**src/rtl/exe_issue_stage_pkg.sv**
```systemverilog
// Shared constants, entry layout and ALU select helpers for the execute issue stage.
package exe_issue_stage_pkg;

  localparam int REG_BUS = 64;

  localparam int ALU_W    = 10;
  localparam int ALU_ADD  = 0;
  localparam int ALU_SUB  = 1;
  localparam int ALU_SLT  = 2;
  localparam int ALU_SLTU = 3;
  localparam int ALU_XOR  = 4;
  localparam int ALU_OR   = 5;
  localparam int ALU_AND  = 6;
  localparam int ALU_SLL  = 7;
  localparam int ALU_SRL  = 8;
  localparam int ALU_SRA  = 9;

  localparam int BJ_W    = 8;
  localparam int BJ_BEQ  = 0;
  localparam int BJ_BNE  = 1;
  localparam int BJ_BLT  = 2;
  localparam int BJ_BGE  = 3;
  localparam int BJ_BLTU = 4;
  localparam int BJ_BGEU = 5;
  localparam int BJ_JALR = 6;
  localparam int BJ_JAL  = 7;

  localparam logic [6:0] OPC_OP        = 7'b0110011;
  localparam logic [6:0] OPC_OP_32     = 7'b0111011;
  localparam logic [6:0] OPC_OP_IMM    = 7'b0010011;
  localparam logic [6:0] OPC_OP_IMM_32 = 7'b0011011;
  localparam logic [6:0] OPC_LUI       = 7'b0110111;
  localparam logic [6:0] OPC_AUIPC     = 7'b0010111;
  localparam logic [6:0] OPC_JAL       = 7'b1101111;
  localparam logic [6:0] OPC_JALR      = 7'b1100111;
  localparam logic [6:0] OPC_BRANCH    = 7'b1100011;

  localparam logic [2:0] F3_ADD  = 3'b000;
  localparam logic [2:0] F3_SLL  = 3'b001;
  localparam logic [2:0] F3_SLT  = 3'b010;
  localparam logic [2:0] F3_SLTU = 3'b011;
  localparam logic [2:0] F3_XOR  = 3'b100;
  localparam logic [2:0] F3_SR   = 3'b101;
  localparam logic [2:0] F3_OR   = 3'b110;
  localparam logic [2:0] F3_AND  = 3'b111;

  localparam logic [2:0] F3_BEQ  = 3'b000;
  localparam logic [2:0] F3_BNE  = 3'b001;
  localparam logic [2:0] F3_BLT  = 3'b100;
  localparam logic [2:0] F3_BGE  = 3'b101;
  localparam logic [2:0] F3_BLTU = 3'b110;
  localparam logic [2:0] F3_BGEU = 3'b111;

  localparam logic [6:0] F7_BASE = 7'b0000000;
  localparam logic [6:0] F7_ALT  = 7'b0100000;

  typedef struct packed {
    logic [REG_BUS-1:0] op1;
    logic [REG_BUS-1:0] op2;
    logic [ALU_W-1:0]   alu_info;
    logic [BJ_W-1:0]    bj_sel;
    logic               is_word_opt;
    logic [REG_BUS-1:0] imm;
    logic [REG_BUS-1:0] pc;
    logic               illegal;
  } issue_entry_t;

  function automatic logic [ALU_W-1:0] alu_bit(input int idx);
    return ALU_W'(1) << idx;
  endfunction

  function automatic logic [BJ_W-1:0] bj_bit(input int idx);
    return BJ_W'(1) << idx;
  endfunction

  // ALU op selected by funct3 when funct7 carries no alternate-op bit.
  function automatic logic [ALU_W-1:0] base_alu(input logic [2:0] f3);
    logic [ALU_W-1:0] r;
    case (f3)
      F3_ADD:  r = alu_bit(ALU_ADD);
      F3_SLL:  r = alu_bit(ALU_SLL);
      F3_SLT:  r = alu_bit(ALU_SLT);
      F3_SLTU: r = alu_bit(ALU_SLTU);
      F3_XOR:  r = alu_bit(ALU_XOR);
      F3_SR:   r = alu_bit(ALU_SRL);
      F3_OR:   r = alu_bit(ALU_OR);
      default: r = alu_bit(ALU_AND);
    endcase
    return r;
  endfunction

endpackage

```
**src/rtl/exe_issue_stage_decode.sv**
```systemverilog
// issue_decode: combinational RV64I decode of inst/pc/register data into an issue entry.
module issue_decode
  import exe_issue_stage_pkg::*;
(
  input  logic [31:0]        inst,
  input  logic [REG_BUS-1:0] pc,
  input  logic [REG_BUS-1:0] rs1,
  input  logic [REG_BUS-1:0] rs2,
  output issue_entry_t       entry
);

  logic [6:0]         opcode;
  logic [6:0]         funct7;
  logic [2:0]         funct3;
  logic [REG_BUS-1:0] imm_i, imm_u, imm_j, imm_b;
  logic               w_op, base_ok, alt_ok, legal;

  assign opcode = inst[6:0];
  assign funct3 = inst[14:12];
  assign funct7 = inst[31:25];
  assign imm_i  = {{52{inst[31]}}, inst[31:20]};
  assign imm_u  = {{32{inst[31]}}, inst[31:12], 12'b0};
  assign imm_j  = {{43{inst[31]}}, inst[31], inst[19:12], inst[20], inst[30:21], 1'b0};
  assign imm_b  = {{51{inst[31]}}, inst[31], inst[7], inst[30:25], inst[11:8], 1'b0};
  assign w_op   = (opcode == OPC_OP_32) || (opcode == OPC_OP_IMM_32);
  // 64-bit shift immediates borrow funct7[0] as shamt[5], so only funct7[6:1] is decoded there.
  assign base_ok = w_op ? (funct7 == F7_BASE) : (inst[31:26] == F7_BASE[6:1]);
  assign alt_ok  = w_op ? (funct7 == F7_ALT)  : (inst[31:26] == F7_ALT[6:1]);

  always_comb begin
    entry    = '0;
    entry.pc = pc;
    legal    = 1'b0;
    case (opcode)
      OPC_OP, OPC_OP_32: begin
        entry.op1         = rs1;
        entry.op2         = rs2;
        entry.is_word_opt = w_op;
        if (funct7 == F7_BASE) begin
          entry.alu_info = base_alu(funct3);
          legal = !w_op || (funct3 inside {F3_ADD, F3_SLL, F3_SR});
        end else if (funct7 == F7_ALT && funct3 == F3_ADD) begin
          entry.alu_info = alu_bit(ALU_SUB);
          legal = 1'b1;
        end else if (funct7 == F7_ALT && funct3 == F3_SR) begin
          entry.alu_info = alu_bit(ALU_SRA);
          legal = 1'b1;
        end
      end
      OPC_OP_IMM, OPC_OP_IMM_32: begin
        entry.op1         = rs1;
        entry.op2         = imm_i;
        entry.imm         = imm_i;
        entry.is_word_opt = w_op;
        if (funct3 == F3_SLL || funct3 == F3_SR) begin
          entry.op2 = w_op ? {59'b0, inst[24:20]} : {58'b0, inst[25:20]};
          if (base_ok) begin
            entry.alu_info = base_alu(funct3);
            legal = 1'b1;
          end else if (alt_ok && funct3 == F3_SR) begin
            entry.alu_info = alu_bit(ALU_SRA);
            legal = 1'b1;
          end
        end else begin
          entry.alu_info = base_alu(funct3);
          legal = !w_op || (funct3 == F3_ADD);
        end
      end
      OPC_LUI: begin
        entry.op2      = imm_u;
        entry.imm      = imm_u;
        entry.alu_info = alu_bit(ALU_ADD);
        legal = 1'b1;
      end
      OPC_AUIPC: begin
        entry.op1      = pc;
        entry.op2      = imm_u;
        entry.imm      = imm_u;
        entry.alu_info = alu_bit(ALU_ADD);
        legal = 1'b1;
      end
      OPC_JAL: begin
        entry.op1      = pc;
        entry.op2      = 64'd4;
        entry.imm      = imm_j;
        entry.alu_info = alu_bit(ALU_ADD);
        entry.bj_sel   = bj_bit(BJ_JAL);
        legal = 1'b1;
      end
      OPC_JALR: begin
        entry.op1      = pc;
        entry.op2      = 64'd4;
        entry.imm      = imm_i;
        entry.alu_info = alu_bit(ALU_ADD);
        entry.bj_sel   = bj_bit(BJ_JALR);
        legal = (funct3 == 3'b000);
      end
      OPC_BRANCH: begin
        entry.op1 = rs1;
        entry.op2 = rs2;
        entry.imm = imm_b;
        legal = 1'b1;
        case (funct3)
          F3_BEQ:  begin entry.alu_info = alu_bit(ALU_XOR);  entry.bj_sel = bj_bit(BJ_BEQ);  end
          F3_BNE:  begin entry.alu_info = alu_bit(ALU_XOR);  entry.bj_sel = bj_bit(BJ_BNE);  end
          F3_BLT:  begin entry.alu_info = alu_bit(ALU_SLT);  entry.bj_sel = bj_bit(BJ_BLT);  end
          F3_BGE:  begin entry.alu_info = alu_bit(ALU_SLT);  entry.bj_sel = bj_bit(BJ_BGE);  end
          F3_BLTU: begin entry.alu_info = alu_bit(ALU_SLTU); entry.bj_sel = bj_bit(BJ_BLTU); end
          F3_BGEU: begin entry.alu_info = alu_bit(ALU_SLTU); entry.bj_sel = bj_bit(BJ_BGEU); end
          default: legal = 1'b0;
        endcase
      end
      default: ;
    endcase
    // Word right shifts must see a clean 32-bit source; the ALU shifts all 64 bits.
    if (legal && w_op && entry.alu_info == alu_bit(ALU_SRL))
      entry.op1 = {32'b0, rs1[31:0]};
    if (legal && w_op && entry.alu_info == alu_bit(ALU_SRA))
      entry.op1 = {{32{rs1[31]}}, rs1[31:0]};
    if (!legal) begin
      entry         = '0;
      entry.pc      = pc;
      entry.illegal = 1'b1;
    end
  end

endmodule

```
**src/rtl/exe_issue_stage.sv**
```systemverilog
// Execute issue stage: decode into a 2-entry in-order valid/ready skid buffer.
// Optional stall counter output enabled by defining ISSUE_STALL_CNT_EN.
module exe_issue_stage
  import exe_issue_stage_pkg::*;
#(
  parameter int XLEN  = REG_BUS,
  parameter int DEPTH = 2
) (
  input  logic             clk,
  input  logic             rst,
  input  logic             flush,
  input  logic             in_valid,
  output logic             in_ready,
  input  logic [31:0]      in_inst,
  input  logic [XLEN-1:0]  in_pc,
  input  logic [XLEN-1:0]  rs1_data,
  input  logic [XLEN-1:0]  rs2_data,
  output logic             out_valid,
  input  logic             out_ready,
  output logic [XLEN-1:0]  op1,
  output logic [XLEN-1:0]  op2,
  output logic [ALU_W-1:0] alu_info,
  output logic [BJ_W-1:0]  bj_sel,
  output logic             is_word_opt,
  output logic [XLEN-1:0]  imm,
  output logic [XLEN-1:0]  out_pc,
  output logic             illegal
`ifdef ISSUE_STALL_CNT_EN
  ,
  output logic [31:0]      stall_cnt
`endif
);

  // Handshake: a transfer happens on a rising edge where valid & ready are both high;
  // in_ready comes only from the registered count, never from out_ready.
  issue_entry_t dec_entry, head_q, skid_q;
  logic [1:0]   count;
  logic         push, pop;

  issue_decode u_decode (
    .inst  (in_inst),
    .pc    (in_pc),
    .rs1   (rs1_data),
    .rs2   (rs2_data),
    .entry (dec_entry)
  );

  assign in_ready  = (count < 2'(DEPTH));
  assign out_valid = (count != 2'd0);
  assign push      = in_valid & in_ready;
  assign pop       = out_valid & out_ready;

  // head_q always drives the outputs, so it holds its value while empty or stalled.
  always_ff @(posedge clk or negedge rst) begin
    if (!rst) begin
      count  <= 2'd0;
      head_q <= '0;
      skid_q <= '0;
    end else if (flush) begin
      count <= 2'd0;
    end else begin
      case (count)
        2'd0: begin
          if (push) begin
            head_q <= dec_entry;
            count  <= 2'd1;
          end
        end
        2'd1: begin
          if (push && pop) begin
            head_q <= dec_entry;
          end else if (push) begin
            skid_q <= dec_entry;
            count  <= 2'd2;
          end else if (pop) begin
            count <= 2'd0;
          end
        end
        default: begin
          if (pop) begin
            head_q <= skid_q;
            count  <= 2'd1;
          end
        end
      endcase
    end
  end

  assign op1         = head_q.op1;
  assign op2         = head_q.op2;
  assign alu_info    = head_q.alu_info;
  assign bj_sel      = head_q.bj_sel;
  assign is_word_opt = head_q.is_word_opt;
  assign imm         = head_q.imm;
  assign out_pc      = head_q.pc;
  assign illegal     = head_q.illegal;

`ifdef ISSUE_STALL_CNT_EN
  always_ff @(posedge clk or negedge rst) begin
    if (!rst)
      stall_cnt <= '0;
    else if (out_valid && !out_ready && stall_cnt != 32'hFFFF_FFFF)
      stall_cnt <= stall_cnt + 32'd1;
  end
`endif

endmodule

```
**config.mk**
```make
export PLATFORM = ihp-sg13g2
export DESIGN_NAME = exe_issue_stage
export DESIGN_NICKNAME = d
export VERILOG_FILES = /design/src/rtl/exe_issue_stage_pkg.sv /design/src/rtl/exe_issue_stage_decode.sv /design/src/rtl/exe_issue_stage.sv
export SDC_FILE = /design/constraint.sdc
export NUM_CORES = 1
export LEC_CHECK = 0
export BUFFER_PORTS_ARGS = -buffer_cell sg13g2_buf_2
export CELL_PAD_IN_SITES_DETAIL_PLACEMENT = 1
export CELL_PAD_IN_SITES_GLOBAL_PLACEMENT = 2
export CORE_MARGIN = 35
export CORE_UTILIZATION = 41
export CTS_CLUSTER_SIZE = 7
export DETAILED_ROUTE_END_ITERATION = 12
export PLACE_DENSITY = 0.81
export SYNTH_ARGS = -nofsm -noshare
export SYNTH_HDL_FRONTEND = slang
export SYNTH_HIERARCHICAL = 1
export SYNTH_SLANG_ARGS = --single-unit
```
**constraint.sdc**
```tcl
create_clock -name clk -period 2.8 [get_ports clk]
set_input_delay 0.14 -clock clk [delete_from_list [all_inputs] [get_ports clk]]
set_output_delay 0.14 -clock clk [all_outputs]
set_load 0.005 [all_outputs]
```
==> impl_results.md, run 1 <==
* Share of the synthesized area in the top cell type at 53.4%
* Leading area contributor after synthesis: dfrbpq_1
* RSZ-0062 raised after global routing: false
* Design area at 60600 um^2
* First-pass GRT wire length at 188000 um
* Detail-routed via count per cell at 6.71
* Final setup margin at 0.581 ns
* Via count at 20100
* Chip width at 422 um
* Gr usage total at 9.39%
* # Taps at 0
* Internal power at 17100 uW
* Period utilisation layout at 79.2%
* ANT cells at 0
* Syn. warnings at 4
* Routed length on Metal3 at 59500 um
* Worst Setup EP: op2[34]
* Pre-CTS setup slack at 0.310 ns
* Reg2reg setup slack at 0.63 ns
* Metal4 WL at 2340 um
* R2R cell count at 5
* DR WL/cell at 44.3 um
* Critical path origin: in_inst[2]
* Leading post-synthesis cells by cell area: dfrbpq_1, mux2_1, a22oi_1, a21oi_1, buf_1
* DR iter-0 viols at 994
* CP required at 3.02 ns
* Cell Rows at 92
* Max clock buf depth at 3
* Sequential area share after synthesis at 53.4%
* Largest net degree at the start of global routing at 17
* Yosys cell types at 30
* Resized cells post-CTS at 0
* Sw Pwr at 3240 uW
* Final wirelength at 133000 um
* CTS H-tree depth at 4
* CTS sink count at 554
* Setup TNS at 0 ns
* Status: finished, violations left
* Grt ovf at 0
* Hold Crit Class: in2reg
* Initial Utilization at 41.5%
* Slew headroom at 59.0%
* Tmin final at 2.22 ns
* Worst Path Max Fanout at 8
* Input/output buffers at 506
* Pins over their slew limit at 0
* Comb pwr share at 6.3%
* Clock power share at 37.3%
* Routed Metal2 length at 71100 um
* Violated checks: max-fanout violations
* F_max at 0.451 GHz
* Pwr dens at 336 nW/um^2
* I/O pin cnt at 507
* Leakage power total at 4.08 uW
* Top_reg_cell synth: dfrbpq_1
* DPL Wire Length at 107000 um
* Core footprint at 122000 um^2
* # nets final at 3227
* Sw Ratio at 15.9%
* Worst R2R Start: count[1]
* Die Ht at 422 um
* Full die area at 178000 um^2
* 1st-pass router iterations at 5
* Initial antenna violation count at 0
* Cell Area, Placed at 55000 um^2
* Startpoint types: input port
* Cell count after synthesis at 2240
* Critical Path AT at 2.43 ns
* Area Growth Syn to Fin at 19.1%
* Vias in the first global route at 22100
* Num CTS Buffers at 97
* Crit path capture type: flop
* Least-Margin Pin Slew at 1.03 ns
* Worst clock skew at 0.00989 ns
* Max Cap Viol at 0
* CTS clk-pin slew, worst paths at 0.02 ns
* Seq pwr share at 56.4%
* Drt drc at 0
* Worst skew pair latency at 0.34 ns
* Worst R2R End: skid_q[56]
* Peak VDD IR at 0.00555 V
* Mean Syn Cell Area at 22.7 um^2
* Final Hold Viols at 0
* Root Driver: buf_16
* Mapped cell area at 50800 um^2
* Critical setup path kind: in2reg
* Max-fanout violation count at 1
* Syn Nets at 2469
* Share of layout cells above drive strength 1 at 21.7%
* DRT antenna net count at 0
* GP Congestion at 0.573
* CTS tree: done
* Final Setup Violations at 0
* Yosys reg bits at 554
-- synthesized netlist by cell type, types with 5 or more instances --
master	count
a221oi_1	25
buf_16	6
o21ai_1	8
buf_2	35
a22oi_1	134
or2_1	40
buf_1	166
a21oi_1	145
buf_8	35
mux2_1	829
nand2_1	40
nor3_1	10
dfrbpq_1	554
nand3_1	5
and2_1	38
nand2b_1	5
inv_1	43
nor2_1	44
buf_4	53
-- final cells by class --
type | count | area (um^2)
clock buffers | 98 | 4450
clock inverters | 1 | 5.44
fillers | 7422 | 61800
inverters | 43 | 234
multi-input cells | 1348 | 20100
flip-flops and latches | 554 | 27100
repair buffers | 954 | 8670
-- worst max-delay path: stages --
cell and delay [ns]:
buf_2 0.07, nand3b_1 0.39, or4_1 0.35, nor4_1 0.21
nor2b_1 0.19, buf_2 0.18, buf_1 0.14, buf_1 0.17
buf_1 0.17, a21oi_1 0.15, mux2_1 0.15, mux2_1 0.11
-- cells in the final DEF (no fill, tap or decap), types with 44 or more instances in the layout --
cell type / n
inv_1: 44
mux2_1: 829
nor2_1: 44
buf_2: 538
a22oi_1: 134
buf_16: 99
a21oi_1: 145
dfrbpq_1: 554
buf_1: 340
dlygate4sd3_1: 66
-- state kept, by name, summed over array words and instances (netlist names), 2 cells and up --
register  count
op2          64
imm          64
count         2
op1          64
out_pc       64
bj_sel        8
skid_q      276
alu_info     10
-- metrics by stage --
stage / hold WS [ns] / power [uW] / instances / utilization (%)
2_1_floorplan: 0.196 / 12200 / 2240 / -
3_3_place_gp: 0.272 / 12700 / 2833 / 45.0
3_5_place_dp: 0.276 / 12800 / 2833 / 45.0
4_1_cts: 0.0128 / 20400 / 2998 / 49.5
5_1_grt: 0.0153 / 20800 / 2998 / 49.5
6_report: 0.0758 / 20300 / 2998 / 49.5
-- metal layers --
layer	share of wire [%]	global-route usage (%)
Metal2	53	23.0
Metal4	1.8	0
Metal5	0.027	0
Metal3	45	15.2
-- cells by family (layout without fill, tap and decap cells) --
| family | count (synthesis) | count (layout) | share of synthesized area, % |
|---|---|---|---|
| AOI/OAI and AO/OA | 314 | 314 | 6.35 |
| xor gates and xnor gates | 1 | 1 | 0.0286 |
| buffers and inverters | 338 | 1096 | 7.13 |
| DFF | 554 | 554 | 53.4 |
| muxes | 829 | 829 | 29.6 |
| and+or+nand+nor | 204 | 204 | 3.51 |
-- power groups by stage --
stage | clock, uW | combinational, uW | sequential [uW]
after global routing | 7950 | 1390 | 11500
after global placement | 0 | 1210 | 11500
after detailed placement | 0 | 1240 | 11500
after floorplan | 0 | 708 | 11500
final | 7570 | 1290 | 11500
after CTS | 7640 | 1300 | 11500
-- how the worst min path moves through the flow --
stage | start | endpoint | depth (start not counted)
detailed placement | flush | count[0] | 2
floorplan | flush | count[0] | 1
global placement | flush | count[0] | 2
global route | in_pc[63] | skid_q[64] | 2
finish | in_pc[63] | skid_q[64] | 2
CTS | in_pc[63] | skid_q[64] | 2
-- timing repair --
action,in CTS,in global routing
setup buffers,0,0
hold endpoints to repair,65,0
hold buffers,66,0
No activity file was read; power rests on OpenSTA's default activity.
==> run 2: changes to the inputs <==
--- a/config.mk
+++ b/config.mk
@@ -5,11 +5,12 @@
 export SDC_FILE = /design/constraint.sdc
 export NUM_CORES = 1
 export LEC_CHECK = 0
+export ABC_AREA = 1
 export BUFFER_PORTS_ARGS = -buffer_cell sg13g2_buf_2
 export CELL_PAD_IN_SITES_DETAIL_PLACEMENT = 1
 export CELL_PAD_IN_SITES_GLOBAL_PLACEMENT = 2
 export CORE_MARGIN = 35
-export CORE_UTILIZATION = 41
+export CORE_UTILIZATION = 37
 export CTS_CLUSTER_SIZE = 7
 export DETAILED_ROUTE_END_ITERATION = 12
 export PLACE_DENSITY = 0.81
==> constraint.sdc (replaced) <==
create_clock -name clk -period 2.2 [get_ports clk]
set_input_delay 0.11 -clock clk [delete_from_list [all_inputs] [get_ports clk]]
set_output_delay 0.11 -clock clk [all_outputs]
set_load 0.005 [all_outputs]
==> run 2 against run 1 <==
The run still ends with max-fanout violations unresolved. Highest routed layer is now Metal4. Combinational power up 96%. Worst hold slack worse by 0.012 ns. Sequential cell count unchanged. Clock skew up 0.0082 ns. Largest power group unchanged. Cell count up 53%. Non-clock buffer count up 229. Via count up 34%.
==> impl_results.md, run 2 <==
* Status: finished, violations left
* Violated checks: max-fanout violations
* First-pass GRT wire length at 223000 um (+19%)
* Filler-free cell count of the finished design at 4579 (+53%)
* Tmin final at 1.95 ns
* Fillers at 10100 (+36%)
* Comb pwr share at 9.2% (+2.9 points)
* I/O pin cnt at 507 (unchanged)
* Dpl cells at 4387 (+55%)
* Largest net degree at the start of global routing at 17 (unchanged)
* Internal power at 22200 uW (+30%)
* Worst Path Max Fanout at 8 (unchanged)
* Critical setup path kind: reg2reg
* Multi-input gate area at 20600 um^2 (+2.6%)
* DR iter-0 viols at 1153 (+16%)
* 1st-pass router iterations at 4 (-1)
* Most frequent cells in the layout: nand2_1, buf_2, o21ai_1
* Share of the synthesized area in the top cell type at 50.5% (-2.9 points)
* Cell Rows at 100 (+8.7%)
* Num CTS Buffers at 97 (unchanged)
* Mean Syn Cell Area at 14.6 um^2 (-36%)
* Worst clock skew at 0.0181 ns (+0.00824 ns)
* Least-Margin Pin Slew at 0.528 ns (-0.499 ns)
* Slew headroom at 78.9% (+20 points)
* Crit path capture type: flop
* Reg2reg setup slack at 0.25 ns (-0.38 ns)
* Initial Utilization at 37.3% (-4.2 points)
* F_max at 0.513 GHz
* Input/output buffers at 506 (unchanged)
* Area Growth Syn to Fin at 20.5%
* Core footprint at 144000 um^2 (+18%)
* Via count at 26900 (+34%)
* Pins over their slew limit at 0 (unchanged)
* Final Hold Viols at 0 (unchanged)
* Main combinational cell family by area after synthesis: simple AND/OR/NAND/NOR gates
* Post-synthesis compound-gate area fraction at 12.6% (+6.2 points)
* Initial antenna violation count at 0 (unchanged)
* Pre-CTS setup slack at -0.114 ns (-0.424 ns)
* Hold-fix buffers, CTS at 87 (+32%)
* CTS tree: done
* Setup TNS at 0 ns (unchanged)
* Final Setup Violations at 0 (unchanged)
* Simple-Gate Fraction of Synth Area at 25.7% (+22 points)
* Drt drc at 0 (unchanged)
* Routed Metal2 length at 80800 um (+14%)
* DRT antenna net count at 0 (unchanged)
* DR WL/cell at 33.6 um (-24%)
* Gr usage total at 9.51% (+0.12 points)
* Multiplexer share of the synthesized area at 0% (-30 points)
* Hold Crit Class: in2reg
* Pwr dens at 423 nW/um^2 (+26%)
* Sw Pwr at 5170 uW (+60%)
* Most frequent cell after synthesis: nand2_1
* Final wirelength at 154000 um (+16%)
* Clock power share at 35.6% (-1.7 points)
* XOR/XNOR Fraction of Synth Area at 0% (-0.029 points)
* Period utilisation layout at 88.6%
* Critical Path AT at 2.17 ns (-0.26 ns)
* Top post-synthesis cells by count: nand2_1, o21ai_1, dfrbpq_1
* Final setup margin at 0.251 ns (-0.331 ns)
* CTS H-tree depth at 4 (unchanged)
* Sequential area share after synthesis at 50.5% (-2.9 points)
* CP required at 2.42 ns (-0.60 ns)
* GP Congestion at 0.586 (+2.3%)
* Seq pwr share at 55.2% (-1.2 points)
* Chip width at 451 um (+6.8%)
* CTS sink count at 554 (unchanged)
* RSZ-0062 raised after global routing: false
* # nets final at 4808 (+49%)
* DPL Wire Length at 125000 um (+17%)
* Routed length on Metal3 at 70800 um (+19%)
* Top reg by flops: skid_q
* Full die area at 203000 um^2 (+14%)
* Storage cell area at 27100 um^2 (unchanged)
* Leakage power total at 4.90 uW (+20%)
* # Taps at 0 (unchanged)
* Leading area contributor after synthesis: dfrbpq_1
* Post-CTS Setup Bufs at 0 (unchanged)
* Yosys cell types at 24 (-20%)
* Top_reg_cell synth: dfrbpq_1
* Startpoint types: flop
* Syn. warnings at 4 (unchanged)
* Yosys reg bits at 554 (unchanged)
* CTS clk-pin slew, worst paths at 0.02 ns (about the same)
* Detail-routed via count per cell at 5.87 (-12%)
* Sw Ratio at 18.9% (+2.9 points)
* Syn Nets at 3900 (+58%)
* Metal4 WL at 2410 um (+3.0%)
* Peak VDD IR at 0.0124 V (+120%)
* Resized cells post-CTS at 0 (unchanged)
* Die Ht at 451 um (+6.8%)
* Max Cap Viol at 0 (unchanged)
* Max FFs per register at 276 (unchanged)
* Cell count after synthesis at 3671 (+64%)
* Worst skew pair latency at 0.35 ns (about the same)
* Mapped cell area at 53700 um^2 (+5.7%)
* Vias in the first global route at 29200 (+32%)
* Commonest non-fill, non-tap cell in the layout: nand2_1
* Root Driver: buf_16
* Grt ovf at 0 (unchanged)
* ANT cells at 0 (unchanged)
* Share of layout cells above drive strength 1 at 20.0% (-1.6 points)
* Max-fanout violation count at 1 (unchanged)
* Leading post-synthesis cells by cell area: dfrbpq_1, nand2_1, o21ai_1, nand3_1, nand2_2
* Max clock buf depth at 3 (unchanged)
-- run 2: power by group through the flow --
stage | sequential [uW] | clock [uW] | combinational, uW
finish | 15100 | 9760 | 2530
global route | 15200 | 10200 | 2830
CTS | 15100 | 9840 | 2570
detailed placement | 15200 | 0 | 2450
global placement | 15200 | 0 | 2400
floorplan | 15200 | 0 | 1470
-- run 2: layer usage --
metal	global-route usage, %	part of all wire, %	vias to the layer above
Metal4	0.181	1.6	0
Metal1	-	-	14000
Metal2	22.5	52	12600
Metal3	16.0	46	256
Metal5	0	0	-
-- run 2: worst paths after layout --
path / startpoint / endpoint / cells after the start
min: in_pc[1] / skid_q[2] / 3
min reg2reg: op2[56] / op2[56] / 2
max: count[1] / op1[30] / 10
max in group asynchronous: rst / skid_q[198] / 5
min in group asynchronous: rst / op2[11] / 2
max reg2reg: count[1] / op1[30] / 10
-- run 2: logic make-up (layout without fill, tap and decap cells) --
logic type             after synthesis  count (layout)
AOI/OAI and AO/OA                  719             719
buffers and inverters              688            1596
DFF                                554             554
and+or+nand+nor                   1710            1710
-- run 2: worst max-delay path, cell delays in order (launching register included) --
cell and delay (ns):
dfrbpq_1 0.27, buf_2 0.21, buf_1 0.22, buf_1 0.18
buf_1 0.22, buf_1 0.21, buf_1 0.19, nand2_1 0.08
o21ai_1 0.05, nand3_1 0.13, nand2_1 0.07
-- run 2: layout make-up --
cell class	instances	share of cell area (%)
clock buffers	98	6.87
inverters	314	2.65
multi-input cells	2429	31.8
flip-flops and latches	554	41.9
clock inverters	1	0.00841
repair buffers	1183	16.7
-- run 2: per-stage QoR --
step                      area (um^2)  hold WS [ns]  total power (uW)  utilization, %
after floorplan                 53700         0.207             16600               -
after global placement          58800         0.275             17600            40.8
after detailed placement        58800         0.277             17700            40.8
after CTS                       64600     0.0000735             27500            44.9
after global routing            64700       0.00145             28200            45.0
final                           64700        0.0641             27400            45.0
==> run 3: changes to the inputs <==
--- a/config.mk
+++ b/config.mk
@@ -9,11 +9,11 @@
 export BUFFER_PORTS_ARGS = -buffer_cell sg13g2_buf_2
 export CELL_PAD_IN_SITES_DETAIL_PLACEMENT = 1
 export CELL_PAD_IN_SITES_GLOBAL_PLACEMENT = 2
-export CORE_MARGIN = 35
+export CORE_MARGIN = 25
 export CORE_UTILIZATION = 37
 export CTS_CLUSTER_SIZE = 7
 export DETAILED_ROUTE_END_ITERATION = 12
-export PLACE_DENSITY = 0.81
+export PLACE_DENSITY_LB_ADDON = 0.1
 export SYNTH_ARGS = -nofsm -noshare
 export SYNTH_HDL_FRONTEND = slang
 export SYNTH_HIERARCHICAL = 1
==> run 3 against run 2 <==
The run still ends with max-fanout violations unresolved. Clock skew shrank 0.010 ns. Sequential share of layout area grew 0.24 points. Count of clock-buffer cells in the layout is the same. Sequential cell count is the same. Clock power is essentially flat.
==> impl_results.md, run 3 (synthesized netlist as in run 2, its figures left out) <==
* Detail-routed via count per cell at 5.96 (+1.5%)
* # Taps at 0 (unchanged)
* Storage cell area at 27100 um^2 (unchanged)
* Core footprint at 144000 um^2 (-0.13%)
* Critical Path AT at 2.12 ns (-0.05 ns)
* Multi-input gate area at 20600 um^2 (about the same)
* Setup TNS at 0 ns (unchanged)
* First-pass GRT wire length at 225000 um (+1.0%)
* DR WL/cell at 33.4 um (-0.51%)
* CTS clk-pin slew, worst paths at 0.02 ns (about the same)
* CTS tree: done
* Leakage power total at 4.92 uW (+0.49%)
* Num CTS Buffers at 97 (unchanged)
* I/O pin cnt at 507 (unchanged)
* Layout Utilization at 44.8% (-0.20 points)
* Initial antenna violation count at 1 (+1)
* Internal power at 22200 uW (-0.17%)
* Reg2reg setup slack at 0.30 ns (+0.05 ns)
* Max-fanout violation count at 1 (unchanged)
* CTS H-tree depth at 4 (unchanged)
* Critical setup path kind: reg2reg
* Crit path capture type: flop
* Grt ovf at 0 (unchanged)
* Metal4 WL at 2050 um (-15%)
* Final Hold Viols at 0 (unchanged)
* Via count at 27100 (+0.80%)
* Slew headroom at 80.4% (+1.5 points)
* Startpoint types: flop
* Largest net degree at the start of global routing at 17 (unchanged)
* Gr usage total at 10.5% (+0.95 points)
* Worst skew pair latency at 0.34 ns (about the same)
* Comb pwr share at 8.9% (-0.3 points)
* Die Ht at 431 um (-4.4%)
* Status: finished, violations left
* Max Cap Viol at 0 (unchanged)
* 1st-pass router iterations at 5 (+1)
* Routed Metal2 length at 82800 um (+2.5%)
* Routed length on Metal3 at 67200 um (-5.0%)
* Area Growth Syn to Fin at 19.8%
* Seq pwr share at 55.4% (+0.2 points)
* Fillers at 10100 (-0.41%)
* Pins over their slew limit at 0 (unchanged)
* Chip width at 431 um (-4.4%)
* GP Congestion at 0.604 (+3.0%)
* F_max at 0.526 GHz (+2.5%)
* Tmin final at 1.90 ns (-0.0476 ns)
* Final Setup Violations at 0 (unchanged)
* Worst Path Max Fanout at 8 (unchanged)
* Input/output buffers at 506 (unchanged)
* Sw Pwr at 5180 uW (+0.32%)
* Vias in the first global route at 29500 (+1.1%)
* Hold WS at 0.0511 ns (-0.0130 ns)
* Top reg by flops: skid_q
* Initial Utilization at 37.4% (+0.047 points)
* DR iter-0 viols at 1389 (+20%)
* Max clock buf depth at 3 (unchanged)
* Cell Rows at 100 (unchanged)
* Max FFs per register at 276 (unchanged)
* # nets final at 4777 (-0.64%)
* Drt drc at 0 (unchanged)
* Final setup margin at 0.298 ns (+0.0476 ns)
* DPL Wire Length at 125000 um (+0.12%)
* Share of layout cells above drive strength 1 at 20.5% (+0.49 points)
* Hold Crit Class: in2reg
* Violated checks: max-fanout violations
* Period utilisation layout at 86.4% (-2.2 points)
* Commonest non-fill, non-tap cell in the layout: nand2_1
* Pwr dens at 425 nW/um^2 (+0.50%)
* Final wirelength at 152000 um (-1.2%)
* Peak VDD IR at 0.0127 V (+2.6%)
* CTS sink count at 554 (unchanged)
* Full die area at 186000 um^2 (-8.7%)
* Clock power share at 35.7% (about the same)
* RSZ-0062 raised after global routing: false
* DRT antenna net count at 0 (unchanged)
* Least-Margin Pin Slew at 0.491 ns (-0.0369 ns)
* CP required at 2.42 ns (about the same)
* Sw Ratio at 18.9% (+0.075 points)
* Pre-CTS setup slack at 0.0135 ns (+0.127 ns)
* Root Driver: buf_16
* Worst clock skew at 0.00779 ns (-0.0103 ns)
* ANT cells at 0 (unchanged)
* Most frequent cells in the layout: nand2_1, buf_2, o21ai_1
run 3: cell type report:
type	instances	area share, %
Clock buffer	98	6.91
Clock inverter	1	0.00846
Inverter	314	2.67
Multi-Input combinational cell	2429	32.0
Sequential cell	554	42.2
Timing Repair Buffer	1152	16.3
run 3: metrics by stage:
stage / cell area [um^2] / std cells / power (uW)
CTS: 64400 / 4548 / 27500
global placement: 58900 / 4385 / 17600
global route: 64400 / 4548 / 28200
floorplan: 53700 / 3671 / 16600
finish: 64400 / 4548 / 27400
detailed placement: 58900 / 4385 / 17700
run 3: power by group through the flow:
stage                     registers, uW  logic [uW]  clock network [uW]
after detailed placement          15300        2400                   0
after floorplan                   15200        1470                   0
after global routing              15200        2740               10300
after CTS                         15200        2480                9870
after global placement            15200        2330                   0
final                             15200        2440                9780
run 3: routing by layer:
layer   part of all wire, %  track usage (%)
Metal5                0.032                0
Metal2                   54             25.9
Metal3                   44             16.7
Metal4                  1.3           0.0383
run 3: repair_timing:
item                       4_1_cts  5_1_grt
resized for setup                0        1
setup buffers                    0        0
hold endpoints to repair        66        0
hold buffers                    64        0
setup endpoints to repair        0       21
run 3: path summary, 6_finish.rpt:
kind / start / end / cells past startpoint
min in group asynchronous: rst / skid_q[192] / 1
setup / recovery: count[1] / op2[0] / 10
setup reg to reg: count[1] / op2[0] / 10
hold / removal: in_pc[59] / skid_q[60] / 3
max in group asynchronous: rst / skid_q[88] / 5
hold reg to reg: imm[2] / imm[2] / 2
run 3: critical path: stages (launching register included):
cell,delay [ns]
dfrbpq_1,0.22
buf_2,0.20
buf_1,0.20
buf_1,0.21
buf_1,0.22
buf_1,0.20
buf_1,0.20
nand2_1,0.09
o21ai_1,0.07
nand3_1,0.11
nand2_1,0.06
